### src/rtl/params_pkg.sv
// params_pkg: shared widths and the decode-to-scoreboard issue request layout.
package params_pkg;
   localparam int REGISTER_WIDTH = 5;
   localparam int MAX_LATENCY    = 8;
   localparam int LAT_W          = $clog2(MAX_LATENCY + 1);

   typedef struct packed {
      logic [REGISTER_WIDTH-1:0] rs1;
      logic                      rs1_needed;
      logic [REGISTER_WIDTH-1:0] rs2;
      logic                      rs2_needed;
      logic [REGISTER_WIDTH-1:0] rd;
      logic                      rd_we;
      logic                      is_mem;
      logic [LAT_W-1:0]          latency;
   } issue_req_t;
endpackage

### src/rtl/sb_entry.sv
// sb_entry: remaining fixed latency and outstanding-load flag for one architectural register.
module sb_entry #(
   parameter int LAT_W = 4
) (
   input  logic             i_clk,
   input  logic             i_rst_n,
   input  logic             i_freeze,
   input  logic             i_set_lat,
   input  logic [LAT_W-1:0] i_lat,
   input  logic             i_set_mem,
   input  logic             i_clr_mem,
   output logic [LAT_W-1:0] o_lat,
   output logic             o_mem
);
   logic [LAT_W-1:0] r_lat;
   logic             r_mem;

   always_ff @(posedge i_clk or negedge i_rst_n) begin
      if (!i_rst_n) begin
         r_lat <= '0;
         r_mem <= 1'b0;
      end else begin
         if (i_set_lat) r_lat <= i_lat;
         else if (!i_freeze && r_lat != '0) r_lat <= r_lat - 1'b1;
         if (i_set_mem) r_mem <= 1'b1;
         else if (i_clr_mem) r_mem <= 1'b0;
      end
   end

   assign o_lat = r_lat;
   assign o_mem = r_mem;
endmodule

### src/rtl/hazard_scoreboard.sv
// hazard_scoreboard: per-register pending-write scoreboard raising RAW, WAW and
// writeback-port stalls for decode; fixed-latency writebacks reserve slots in r_slot.
module hazard_scoreboard #(
   parameter int REGISTER_WIDTH = params_pkg::REGISTER_WIDTH,
   parameter int MAX_LATENCY    = params_pkg::MAX_LATENCY,
   parameter bit BYPASS_LAST    = 1'b1
) (
   input  logic                         clk_i,
   input  logic                         rst_ni,
   input  logic                         dec_valid_i,
   input  params_pkg::issue_req_t       issue_req_i,
   input  logic                         freeze_i,
   input  logic                         mem_wb_valid_i,
   input  logic [REGISTER_WIDTH-1:0]    mem_wb_reg_i,
   output logic                         stall_decode_o,
   output logic                         stall_fetch_o,
   output logic                         issue_bubble_o,
   output logic                         raw_hazard_o,
   output logic                         waw_hazard_o,
   output logic                         struct_hazard_o,
   output logic [2**REGISTER_WIDTH-1:0] pending_o
);
   localparam int NUM_REGS = 2**REGISTER_WIDTH;
   localparam int LAT_W    = $clog2(MAX_LATENCY + 1);
   localparam logic [LAT_W-1:0] RAW_THR = LAT_W'(BYPASS_LAST);
   import params_pkg::*;

   logic [LAT_W-1:0]          w_lat [NUM_REGS];
   logic [NUM_REGS-1:0]       w_mem;
   logic [MAX_LATENCY:1]      r_slot, w_slot_n;
   logic [REGISTER_WIDTH-1:0] w_rs1, w_rs2, w_rd;
   logic [LAT_W-1:0]          w_l;
   logic w_illegal, w_fixed, w_var, w_slot_hit, w_raw, w_waw, w_struct, w_stall, w_fire;

   assign w_rs1 = REGISTER_WIDTH'(issue_req_i.rs1);
   assign w_rs2 = REGISTER_WIDTH'(issue_req_i.rs2);
   assign w_rd  = REGISTER_WIDTH'(issue_req_i.rd);
   assign w_l   = LAT_W'(issue_req_i.latency);

   assign w_lat[0] = '0;
   assign w_mem[0] = 1'b0;
   for (genvar g = 1; g < NUM_REGS; g++) begin : g_entry
      sb_entry #(.LAT_W(LAT_W)) u_entry (
         .i_clk     (clk_i),
         .i_rst_n   (rst_ni),
         .i_freeze  (freeze_i),
         .i_set_lat (w_fire & w_fixed & (w_rd == REGISTER_WIDTH'(g))),
         .i_lat     (w_l),
         .i_set_mem (w_fire & w_var & (w_rd == REGISTER_WIDTH'(g))),
         .i_clr_mem (mem_wb_valid_i & (mem_wb_reg_i == REGISTER_WIDTH'(g))),
         .o_lat     (w_lat[g]),
         .o_mem     (w_mem[g])
      );
   end

   always_comb for (int r = 0; r < NUM_REGS; r++) pending_o[r] = (w_lat[r] != '0) | w_mem[r];

   assign w_illegal = dec_valid_i & ~issue_req_i.is_mem & ((w_l == '0) | (w_l > LAT_W'(MAX_LATENCY)));
   assign w_fixed   = issue_req_i.rd_we & ~issue_req_i.is_mem & ~w_illegal;
   assign w_var     = issue_req_i.rd_we & issue_req_i.is_mem;

   always_comb begin
      w_slot_hit = 1'b0;
      for (int j = 1; j <= MAX_LATENCY; j++) if (w_l == LAT_W'(j)) w_slot_hit = r_slot[j];
   end

   assign w_raw = (issue_req_i.rs1_needed & (w_rs1 != '0) & (w_mem[w_rs1] | (w_lat[w_rs1] > RAW_THR)))
                | (issue_req_i.rs2_needed & (w_rs2 != '0) & (w_mem[w_rs2] | (w_lat[w_rs2] > RAW_THR)));
   // An older write with lat_q == L lands one cycle before ours, so ordering already holds.
   assign w_waw = issue_req_i.rd_we & (w_rd != '0)
                & (issue_req_i.is_mem ? pending_o[w_rd] : (w_mem[w_rd] | (w_lat[w_rd] > w_l)));
   assign w_struct = w_illegal | (w_fixed & w_slot_hit);

   assign w_stall         = dec_valid_i & (w_raw | w_waw | w_struct | freeze_i);
   assign w_fire          = dec_valid_i & ~w_stall;
   assign stall_decode_o  = w_stall;
   assign stall_fetch_o   = w_stall;
   assign issue_bubble_o  = w_stall & dec_valid_i;
   assign raw_hazard_o    = dec_valid_i & w_raw;
   assign waw_hazard_o    = dec_valid_i & ~w_raw & w_waw;
   assign struct_hazard_o = dec_valid_i & ~w_raw & ~w_waw & w_struct;

   always_comb begin
      w_slot_n = r_slot >> 1;
      for (int j = 1; j < MAX_LATENCY; j++) if (w_fire & w_fixed & (w_l == LAT_W'(j + 1))) w_slot_n[j] = 1'b1;
   end

   always_ff @(posedge clk_i or negedge rst_ni) begin
      if (!rst_ni) r_slot <= '0;
      else if (!freeze_i) r_slot <= w_slot_n;
   end

   a_legal_latency: assert property (@(posedge clk_i) disable iff (!rst_ni) !w_illegal);
endmodule

### config.mk
export PLATFORM = ihp-sg13g2
export DESIGN_NAME = hazard_scoreboard
export DESIGN_NICKNAME = d
export VERILOG_FILES = /design/src/rtl/params_pkg.sv /design/src/rtl/sb_entry.sv /design/src/rtl/hazard_scoreboard.sv
export SDC_FILE = /design/constraint.sdc
export NUM_CORES = 1
export LEC_CHECK = 0
export BUFFER_PORTS_ARGS = -buffer_cell sg13g2_buf_2
export CAP_MARGIN = 15
export CORE_MARGIN = 20
export CORE_UTILIZATION = 57
export DETAILED_ROUTE_END_ITERATION = 8
export PLACE_DENSITY = 0.79
export SYNTH_ARGS = -nofsm -noshare
export SYNTH_HDL_FRONTEND = slang
export SYNTH_SLANG_ARGS = --single-unit
export TNS_END_PERCENT = 30
### constraint.sdc
create_clock -name clk_i -period 1.8 [get_ports clk_i]
set_clock_uncertainty 0.05 [all_clocks]
set_input_delay 0.09 -clock clk_i [delete_from_list [all_inputs] [get_ports clk_i]]
set_output_delay 0.09 -clock clk_i [all_outputs]
set_load 0.03 [all_outputs]
== Word-level counts from Yosys, hierarchy flattened ==
Index checks and enable logic that the tools add are counted.

* Register bits after elaboration: 162
* Bits of input ports: 33
* Output and inout bits: 38

* $add $sub $neg: 31
* $lt $le $gt $ge: 10
* Equal/unequal tests: 70
* Multiplexer cells: 157
* Bitwise logic cells: 170
* Reduce and logical (&&, ||, !) cells: 129

{| class="wikitable"
|+ Operators with widths
! operator !! number
|-
| $mux W4 || 68
|-
| $eq A5 B5 Y1 const B || 32
|-
| $reduce_bool A2 Y1 || 62
|-
| $reduce_bool A4 Y1 || 31
|-
| $sub A4 B1 Y4 const B || 31
|-
| $and A1 B1 Y1 || 122
|-
| $mux W1 || 82
|-
| $eq A5 B4 Y1 const B || 16
|-
| $bmux W4 S5 || 3
|-
| $eq A5 B3 Y1 const B || 8
|-
| $or A1 B1 Y1 || 40
|-
| $logic_and A1 B1 Y1 || 31
|-
| $bmux W1 S5 || 4
|-
| $eq A5 B2 Y1 const B || 4
|-
| $ge A6 B6 Y1 const B || 3
|-
| $lt A5 B6 Y1 const B || 3
|-
| $not A5 Y6 || 3
|-
| $eq A4 B3 Y1 const B || 4
|-
| $reduce_bool A5 Y1 || 3
|-
| $eq A5 B1 Y1 const B || 2
|-
| $eq A4 B2 Y1 const B || 2
|-
| $gt A4 B1 Y1 const B || 2
|-
| $not A1 Y1 || 5
|-
| $eq A4 B1 Y1 const B || 1
|-
| other kinds (5) || 5
|}

== Depth between registers and ports, before layout ==
Gate-level depths: netlist (run 1).

* Depth in word-level cells: 19
* Mapped depth: 16

== Cells and area by module ==
Synthesis (run 1) repeated with hierarchy kept, for this count alone.

* Cell total of the unflattened synthesis: 1305
* Area total of the unflattened synthesis: 21791.0 µm²

{| class="wikitable"
|+ By module, submodules not included
! module !! instances !! cells each !! area an instance (µm²) !! sequential area each (µm²)
|-
| sb_entry || 31 || 23 || 440.9 || 244.9
|-
| hazard_scoreboard || 1 || 592 || 8124.3 || 342.9
|}

== Worst setup path before layout (run 1) ==
No wires, ideal clock.

* Path kind: register -> output
* Start point: reg g_entry[12].u_entry.r_lat[1]
* End point: out stall_decode_o
* Arrival: 1.841 ns
* Required time: 1.660 ns
* Slack: -0.181 ns
* Cell stages (with the launch flop): 14
* Buffers on the path: 4
* Cell sequence: dfrbpq_1 -> buf_8 -> or4_1 -> or2_1 -> a221oi_1 -> and4_1 -> a22oi_1 -> o21ai_1 -> a21oi_1 -> buf_8 -> buf_16 -> nor4_1 -> nor2_1 -> buf_1

* Elaborated cells between the ends (all ways): 28
* Those cells by class: 3 x order compare; 12 x mux; 12 x bitwise; 1 x reduce/logical

{| class="wikitable"
|+ RTL lines
! item !! RTL line !! text
|-
| start, declared || sb_entry.sv:15 || <nowiki>logic [LAT_W-1:0] r_lat;</nowiki>
|-
| start signal, assigned || sb_entry.sv:23 || <nowiki>if (i_set_lat) r_lat <= i_lat;</nowiki>
|-
| start signal, assigned || sb_entry.sv:24 || <nowiki>else if (!i_freeze && r_lat != '0) r_lat <= r_lat - 1'b1;</nowiki>
|-
| $reduce_bool A4 Y1 || hazard_scoreboard.sv:56 || <nowiki>always_comb for (int r = 0; r < NUM_REGS; r++) pending_o[r] = (w_lat[r] != '0) | w_mem[r];</nowiki>
|-
| $or A1 B1 Y1 || hazard_scoreboard.sv:56 ||
|-
| via pending_o[12] || hazard_scoreboard.sv:21 || <nowiki>output logic [2**REGISTER_WIDTH-1:0] pending_o</nowiki>
|-
| $bmux W1 S5 || hazard_scoreboard.sv:71 || <nowiki>& (issue_req_i.is_mem ? pending_o[w_rd] : (w_mem[w_rd] | (w_lat[w_rd] > w_l)));</nowiki>
|-
| $mux W1 (implied by the code) || hazard_scoreboard.sv:71 ||
|-
| $mux W1 || hazard_scoreboard.sv:71 ||
|-
| $and A1 B1 Y1 || hazard_scoreboard.sv:71 ||
|-
| $or A1 B1 Y1 (3 in a row) || hazard_scoreboard.sv:74 || <nowiki>assign w_stall = dec_valid_i & (w_raw | w_waw | w_struct | freeze_i);</nowiki>
|-
| $and A1 B1 Y1 || hazard_scoreboard.sv:74 ||
|-
| end, declared || hazard_scoreboard.sv:15 || <nowiki>output logic stall_decode_o,</nowiki>
|}

The timed path passes the listed nets, and every way through them passes these cells. The select of a mux whose other input is x is not followed.

== Worst setup path in the final report (run 1) ==
* Start point: reg g_entry[27].u_entry.r_lat[3]
* End point: out stall_fetch_o

* Word-level cells in the longest chain between the ends: 11
* Elaborated cells between the ends (all ways): 28
* Those cells by class: 3 x order compare; 12 x mux; 12 x bitwise; 1 x reduce/logical

{| class="wikitable"
|+ RTL lines
! item !! RTL line !! text
|-
| start, declared || sb_entry.sv:15 ||
|-
| start signal, assigned || sb_entry.sv:23 ||
|-
| start signal, assigned || sb_entry.sv:24 ||
|-
| $bmux W4 S5 (on tied branches) || hazard_scoreboard.sv:67, hazard_scoreboard.sv:68, hazard_scoreboard.sv:71 ||
|-
| $mux W4 (on tied branches) (2 in a row) || hazard_scoreboard.sv:67, hazard_scoreboard.sv:68, hazard_scoreboard.sv:71 ||
|-
| $gt A4 B1 Y1 (tied with other cells) || hazard_scoreboard.sv:67 || <nowiki>assign w_raw = (issue_req_i.rs1_needed & (w_rs1 != '0) & (w_mem[w_rs1] | (w_lat[w_rs1] > RAW_THR)))</nowiki>
|-
| $or A1 B1 Y1 (on tied branches) || hazard_scoreboard.sv:67, hazard_scoreboard.sv:68, hazard_scoreboard.sv:71 ||
|-
| $and A1 B1 Y1 (tied with other cells) || hazard_scoreboard.sv:67 ||
|-
| $or A1 B1 Y1 or $and A1 B1 Y1 (tied branches) || hazard_scoreboard.sv:68, hazard_scoreboard.sv:71 ||
|-
| $or A1 B1 Y1 (*) (3 in a row) || hazard_scoreboard.sv:74 ||
|-
| $and A1 B1 Y1 (*) || hazard_scoreboard.sv:74 ||
|-
| end, declared || hazard_scoreboard.sv:16 || <nowiki>output logic stall_fetch_o,</nowiki>
|}

Every way passes the cells marked *; elsewhere a longest branch is shown, timed or not. The select of a mux whose other input is x is not followed.

==> impl_metrics.ini, run 1 <==
[outcome]
outcome = finished, violations left
violations = fanout limit, setup timing

[final_layout]
areaGrowthSynthToFinish_pct = 25.72
layout.cells.non_filler = 1882
post-route-cell-area_sq_mm = 0.02854
antennaDiodeCount = 0
drive_above_1_share_pct = 20.24
nNetsFinal = 1915
fin_util_pct = 72.89
n_fill_cell = 1576

[worst_setup_path]
worstPathRequired_ns = 1.66
cp-end-kind = primary output
path_max_fanout = 3
worstSetupStartpointType = register
critical_path_arrival_ns = 2.25
crit_type = register to primary output

[pwr]
peakVddDrop_mv = 7.439
combPwrFrac_pct = 27.4
clockPowerShare_pct = 29.7
p_per_area_mw_per_mm2 = 459.3
p_sw_mw = 3.354
p_int_mw = 9.752
power_mw = 13.11
leakagePower_nw = 926.9
switching_share_pct = 25.59
seqPwrFrac_pct = 42.9

[route]
metal2_length_um = 30040
first_pass_iters = 5
via_per_inst = 7.322
drc_errors = 0
vias = 13780
post_drt_wl_per_cell_um = 35.64
wl_metal4_um = 9973
routed_wl_um = 67070
postRouteAntennaNets = 0
wl_metal3_um = 26550
drtIter0Drc = 1424

[place]
port_buffers = 69
gp_congestion = 0.5926
dp_cells = 1776
placed_cell_area_sq_mm = 0.02586
dp_hpwl_um = 49730
pre_cts_ws_ns = -0.4230

[cts]
cts.clk_slew.worst_paths_ns = 0.03
clkSinkCount = 162
cts_tree = built
cts-root-buf = buf_8
clk-insertion-delay-late_ns = 0.38
numCtsBuffers = 49
cts_htree_levels = 5
clk_path_buf_depth = 3

[yosys]
ys_seq_area_share_pct = 34.96
synth_common_cells = o21ai_1, dfrbpq_1, mux2_1
synthTopCellsByArea = dfrbpq_1, mux2_1, o21ai_1
synth-main-ff-cell = dfrbpq_1
post_synth.cell_area_avg_sq_um = 16.41
synthesis.nets = 1416
ys_types = 40
ys_warn_count = 1
synth_area_sq_mm = 0.02270
netlist.area_leader.share_pct = 34.96
yosys.cell_count.top_type = o21ai_1
syn-instance-count = 1383
yosys.area.top_type = dfrbpq_1
synth_seq_cells = 162

[floorplanning]
die-area_sq_mm = 0.05739
pin_count = 71
dieHeight_um = 239.6
initial_core_util_pct = 57.97
std_cell_rows = 52
tap_cells = 0
placeableCoreArea_sq_mm = 0.03915
die_w_um = 239.6

[timing]
min_period_ns = 2.392
hold_viol = 0
drv_fanout = 1
holdWs_ns = 0.02413
finalSetupTns_ns = -64.33
rsz0062_at_grt = true
setup-violations-final = 169
setup_ws_ns = -0.5916
max_freq_ghz = 0.4181
slew_headroom_pct = 83.26
worst_slew_pin_slew_ns = 0.4198
drv_slew = 0
min_period_over_period_pct = 132.9

[grt]
antenna_found_initial = 0
grt_pass1_wl_um = 96670
overflow = 0
metal2_usage_pct = 37.00
use_metal4_pct = 2.735
grtUsageTotal_pct = 14.76
grt_most_used_layer = Metal2
grt_start_max_net_pins = 17
grt_pass1_vias = 12720
metal3_usage_pct = 21.28

[hold_path]
hold_class = input port to register

[flow_run]
drv_cap = 0
cell usage in the layout, fill, tap and decap left out, types with 25 or more instances in the layout:
cell | netlist | final
buf_8 | 21 | 90
nor3_1 | 71 | 71
nand2b_1 | 69 | 69
nor3_2 | 30 | 30
o21ai_1 | 207 | 207
mux4_1 | 44 | 44
nor2_1 | 49 | 48
buf_1 | 81 | 395
nor2b_1 | 49 | 48
mux2_1 | 131 | 131
a21o_1 | 38 | 38
nor4_2 | 24 | 28
nand3_1 | 46 | 46
nand2_1 | 88 | 87
dfrbpq_1 | 162 | 143
buf_2 | 61 | 148
buf_16 | 5 | 25
path summary, 6_finish.rpt:
kind	depth (start not counted)	from	endpoint	slack, ns
worst min-delay path	3	issue_req_i[1]	g_entry[25].u_entry.o_lat[1]	0.02
max in group asynchronous	5	rst_ni	r_slot[6]	0.72
worst max register to register	15	g_entry[21].u_entry.o_lat[2]	g_entry[2].u_entry.o_lat[0]	-0.48
worst max-delay path	13	g_entry[27].u_entry.o_lat[3]	stall_fetch_o	-0.59
min in group asynchronous	2	rst_ni	g_entry[4].u_entry.o_lat[2]	0.30
worst min register to register	2	r_slot[7]	r_slot[7]	0.31
sequential cells by signal (all words and copies together), names as in the netlist:
register / flops
g_entry.u_entry.o_mem: 31
r_slot: 7
g_entry.u_entry.o_lat: 124
power by group through the flow:
stage | registers [mW] | clock network (mW) | logic [mW]
finish | 5.62 | 3.90 | 3.59
global route | 5.64 | 4.04 | 3.80
floorplan | 5.52 | 0 | 2.07
CTS | 5.59 | 3.87 | 3.35
global placement | 5.61 | 0 | 3.01
detailed placement | 5.62 | 0 | 3.09
worst max-delay path: stages (launching register included):
cell and delay, ns:
dfrbpq_1 0.22, buf_1 0.10, mux4_1 0.17, mux2_1 0.14
a21oi_1 0.13, a22oi_1 0.17, nand2b_1 0.11, nand4_1 0.17
buf_2 0.13, a21oi_2 0.11, buf_8 0.10, nor4_2 0.04
nor2_2 0.16, buf_8 0.13
area by class of cell:
type,instances,area [sq um],share of cell area [%]
Clock buffer,49,1504,5.271
Clock inverter,2,10.89,0.03815
Inverter,17,99.79,0.3497
Multi-Input combinational cell,1017,12610,44.19
Sequential cell,162,7971,27.93
Tie cell,1,7.258,0.02543
Timing Repair Buffer,634,6336,22.20
cell families (layout without fill, tap and decap cells):
| family | count (synthesis) | in the layout | share of synthesized area (%) |
|---|---|---|---|
| xor gates and xnor gates | 3 | 3 | 0.1918 |
| and+or+nand+nor | 548 | 548 | 24.53 |
| DFF | 162 | 162 | 34.96 |
| muxes | 175 | 175 | 17.86 |
| AOI/OAI and AO/OA | 291 | 291 | 12.65 |
| buffers and inverters | 203 | 702 | 9.776 |
| other | 1 | 1 | 0.03197 |
per-layer routing:
metal   vias to the layer above  share of wire, %
Metal1                     6139                 -
Metal2                     6303                45
Metal3                     1286                40
Metal4                       52                15
Metal5                        -              0.75
repair_timing:
| item | in CTS | in global routing |
|---|---|---|
| cloned | 0 | 0 |
| gates resized for setup | 43 | 68 |
| endpoints found under the setup margin | 168 | 169 |
| pin swaps | 44 | 90 |
| endpoints found under the hold margin | 7 | 0 |
| hold buffers | 6 | 0 |
| setup buffers | 33 | 21 |
(Power assumes the default switching activity.)
==> run 2: changes to the inputs <==
CORE_UTILIZATION = 40   (was 57)
PLACE_DENSITY = not set   (was 0.79)
==> run 2 against run 1 <==
  * The flow still finishes with violations (fanout limit, setup timing)
  * First-iteration DRC count decreased by 36%
  * Routed wire length decreased by 1.2%
  * Register-to-register slack improved by 0.04 ns
  * Sequential power about the same
  * Core utilization decreased by 21 points
  * Die area increased by 35%
  * Sequential share of layout area decreased by 0.31 points
  * Critical path type is now input port to primary output
  * Critical endpoint is now stall_decode_o
==> impl_metrics.ini, run 2 (synthesis results as in run 1) <==
[route]
post_drt_wl_per_cell_um = 34.78
drc_errors = 0
vias = 12960
first_pass_iters = 5
via_per_inst = 6.801
postRouteAntennaNets = 0
routed_wl_um = 66260
drtIter0Drc = 916

[worst_setup_path]
worstPathRequired_ns = 1.66
path_delay_family = buffers and inverters
cp-startpoint = issue_req_i[7]
r2r_end = g_entry[5].u_entry.o_lat[1]
crit_slowest_cell = buf_1
path_max_fanout = 8
critical_path_arrival_ns = 2.18
cp-end-kind = primary output
worstSetupStartpointType = input port
crit_chain = buf_2, buf_8, buf_1, nand2b_1, buf_1, nor2_2, buf_1, a21oi_1, nand4_1, o21ai_1, and3_1, a21oi_2, buf_8, buf_16, nor4_2, nor2_2, buf_4
r2r_setup_slack_ns = -0.44
crit_type = input port to primary output
timing.rr.start = g_entry[5].u_entry.o_lat[2]
reg2regPathDepth = 16
crit_buf_inv = 8
slowest_delay_ns = 0.28
crit_top_cell = buf_1

[grt]
grt_pass1_wl_um = 97240
grtUsageTotal_pct = 11.19
grt_start_max_net_pins = 17
overflow = 0
grt_pass1_vias = 12680
antenna_found_initial = 0

[final_layout]
final_common_cell = buf_1
areaGrowthSynthToFinish_pct = 26.90
final_cell_mix = buf_1, o21ai_1, buf_2
largest_reg_flops = 124
post-route-cell-area_sq_mm = 0.02881
antennaDiodeCount = 0
nNetsFinal = 1938
fin_util_pct = 51.73
drive_above_1_share_pct = 20.68

[floorplanning]
placeableCoreArea_sq_mm = 0.05568
dieHeight_um = 278.2
die_w_um = 278.2
die-area_sq_mm = 0.07741
pin_count = 71
tap_cells = 0
initial_core_util_pct = 40.77
std_cell_rows = 62

[cts]
clk_path_buf_depth = 3
cts_htree_levels = 5
cts-root-buf = buf_8
clkSinkCount = 162
clk-insertion-delay-late_ns = 0.38
numCtsBuffers = 49
cts.clk_slew.worst_paths_ns = 0.03
cts_tree = built

[timing]
worst_slew_pin_slew_ns = 0.3476
setup_ws_ns = -0.5212
drv_slew = 0
drv_fanout = 1
slew_headroom_pct = 86.14
finalSetupTns_ns = -61.96
hold_viol = 0
min_period_over_period_pct = 129.0
setup-violations-final = 168
rsz0062_at_grt = true
min_period_ns = 2.321
max_freq_ghz = 0.4308

[outcome]
outcome = finished, violations left
violations = fanout limit, setup timing

[hold_path]
hold_class = input port to register
hold_start = mem_wb_reg_i[2]
min_path_cells = 4
min_to = g_entry[12].u_entry.o_mem

[place]
gp_congestion = 0.5317
dp_hpwl_um = 53570
placed_cell_area_sq_mm = 0.02609
port_buffers = 69

[pwr]
peakVddDrop_mv = 13.88
power_mw = 13.22
leakagePower_nw = 1886
p_per_area_mw_per_mm2 = 458.8

[flow_run]
drv_cap = 0
-- run 2: changes by cell type in the layout (fill, tap and decap cells not counted), moves of 2 or more --
cell | before | now
a21oi_2 | 3 | 1
buf_2 | 148 | 167
buf_16 | 25 | 29
a21oi_1 | 13 | 15
buf_1 | 395 | 403
nor4_2 | 28 | 30
dlygate4sd3_1 | 6 | 2
dfrbpq_1 | 143 | 151
dfrbpq_2 | 19 | 11
nor4_1 | 15 | 13
buf_8 | 90 | 87
-- run 2: area by class of cell --
cell class | count | area (sq um)
Fill cell | 3167 | 26880
Multi-Input combinational cell | 1017 | 12630
Sequential cell | 162 | 7956
Timing Repair Buffer | 657 | 6597
Clock buffer | 49 | 1504
Inverter | 17 | 99.79
Clock inverter | 2 | 10.89
Tie cell | 1 | 7.258
-- run 2: layer usage --
layer | GRT usage (%) | up-vias | part of all wire, % | wire length, um
Metal1 | - | 6180 | - | -
Metal2 | 27.44 | 6088 | 48 | 32130
Metal3 | 17.31 | 685 | 43 | 28500
Metal4 | 1.199 | 3 | 8.5 | 5606
Metal5 | 0 | - | 0.039 | 26
-- run 2: timing repair --
item,4_1_cts,5_1_grt
endpoints found under the hold margin,2,0
pin swaps,57,50
hold buffers,2,0
setup endpoints to repair,168,169
setup buffers,67,20
resized for setup,73,39
-- run 2: how the worst max path moves through the flow --
stage	end	slack, ns	cells past startpoint
CTS	stall_fetch_o	-0.49	11
finish	stall_decode_o	-0.52	17
global route	stall_decode_o	-0.64	14
detailed placement	g_entry[28].u_entry.o_lat[1]	-0.59	14
floorplan	stall_decode_o	-0.05	13
global placement	issue_bubble_o	-0.30	15
-- run 2: where the power goes --
group | internal, mW | switching, mW
registers | 5.38 | 0.226
logic | 1.83 | 1.85
clock network | 2.64 | 1.29
total | 9.85 | 3.37
-- run 2: worst min-delay path, stage by stage --
cell and delay, ns:
buf_2 0.10, nand3_1 0.10, o21ai_1 0.08, o21ai_1 0.05
-- run 2: stage by stage --
| step | hold slack [ns] | worst slack (ns) | cells |
|---|---|---|---|
| 2_1_floorplan | 0.1370 | -0.04995 | 1383 |
| 3_3_place_gp | 0.2383 | -0.3005 | 1792 |
| 3_5_place_dp | 0.2452 | -0.5855 | 1794 |
| 4_1_cts | 0.008087 | -0.4878 | 1909 |
| 5_1_grt | 0.04531 | -0.6401 | 1905 |
| 6_report | 0.05294 | -0.5212 | 1905 |
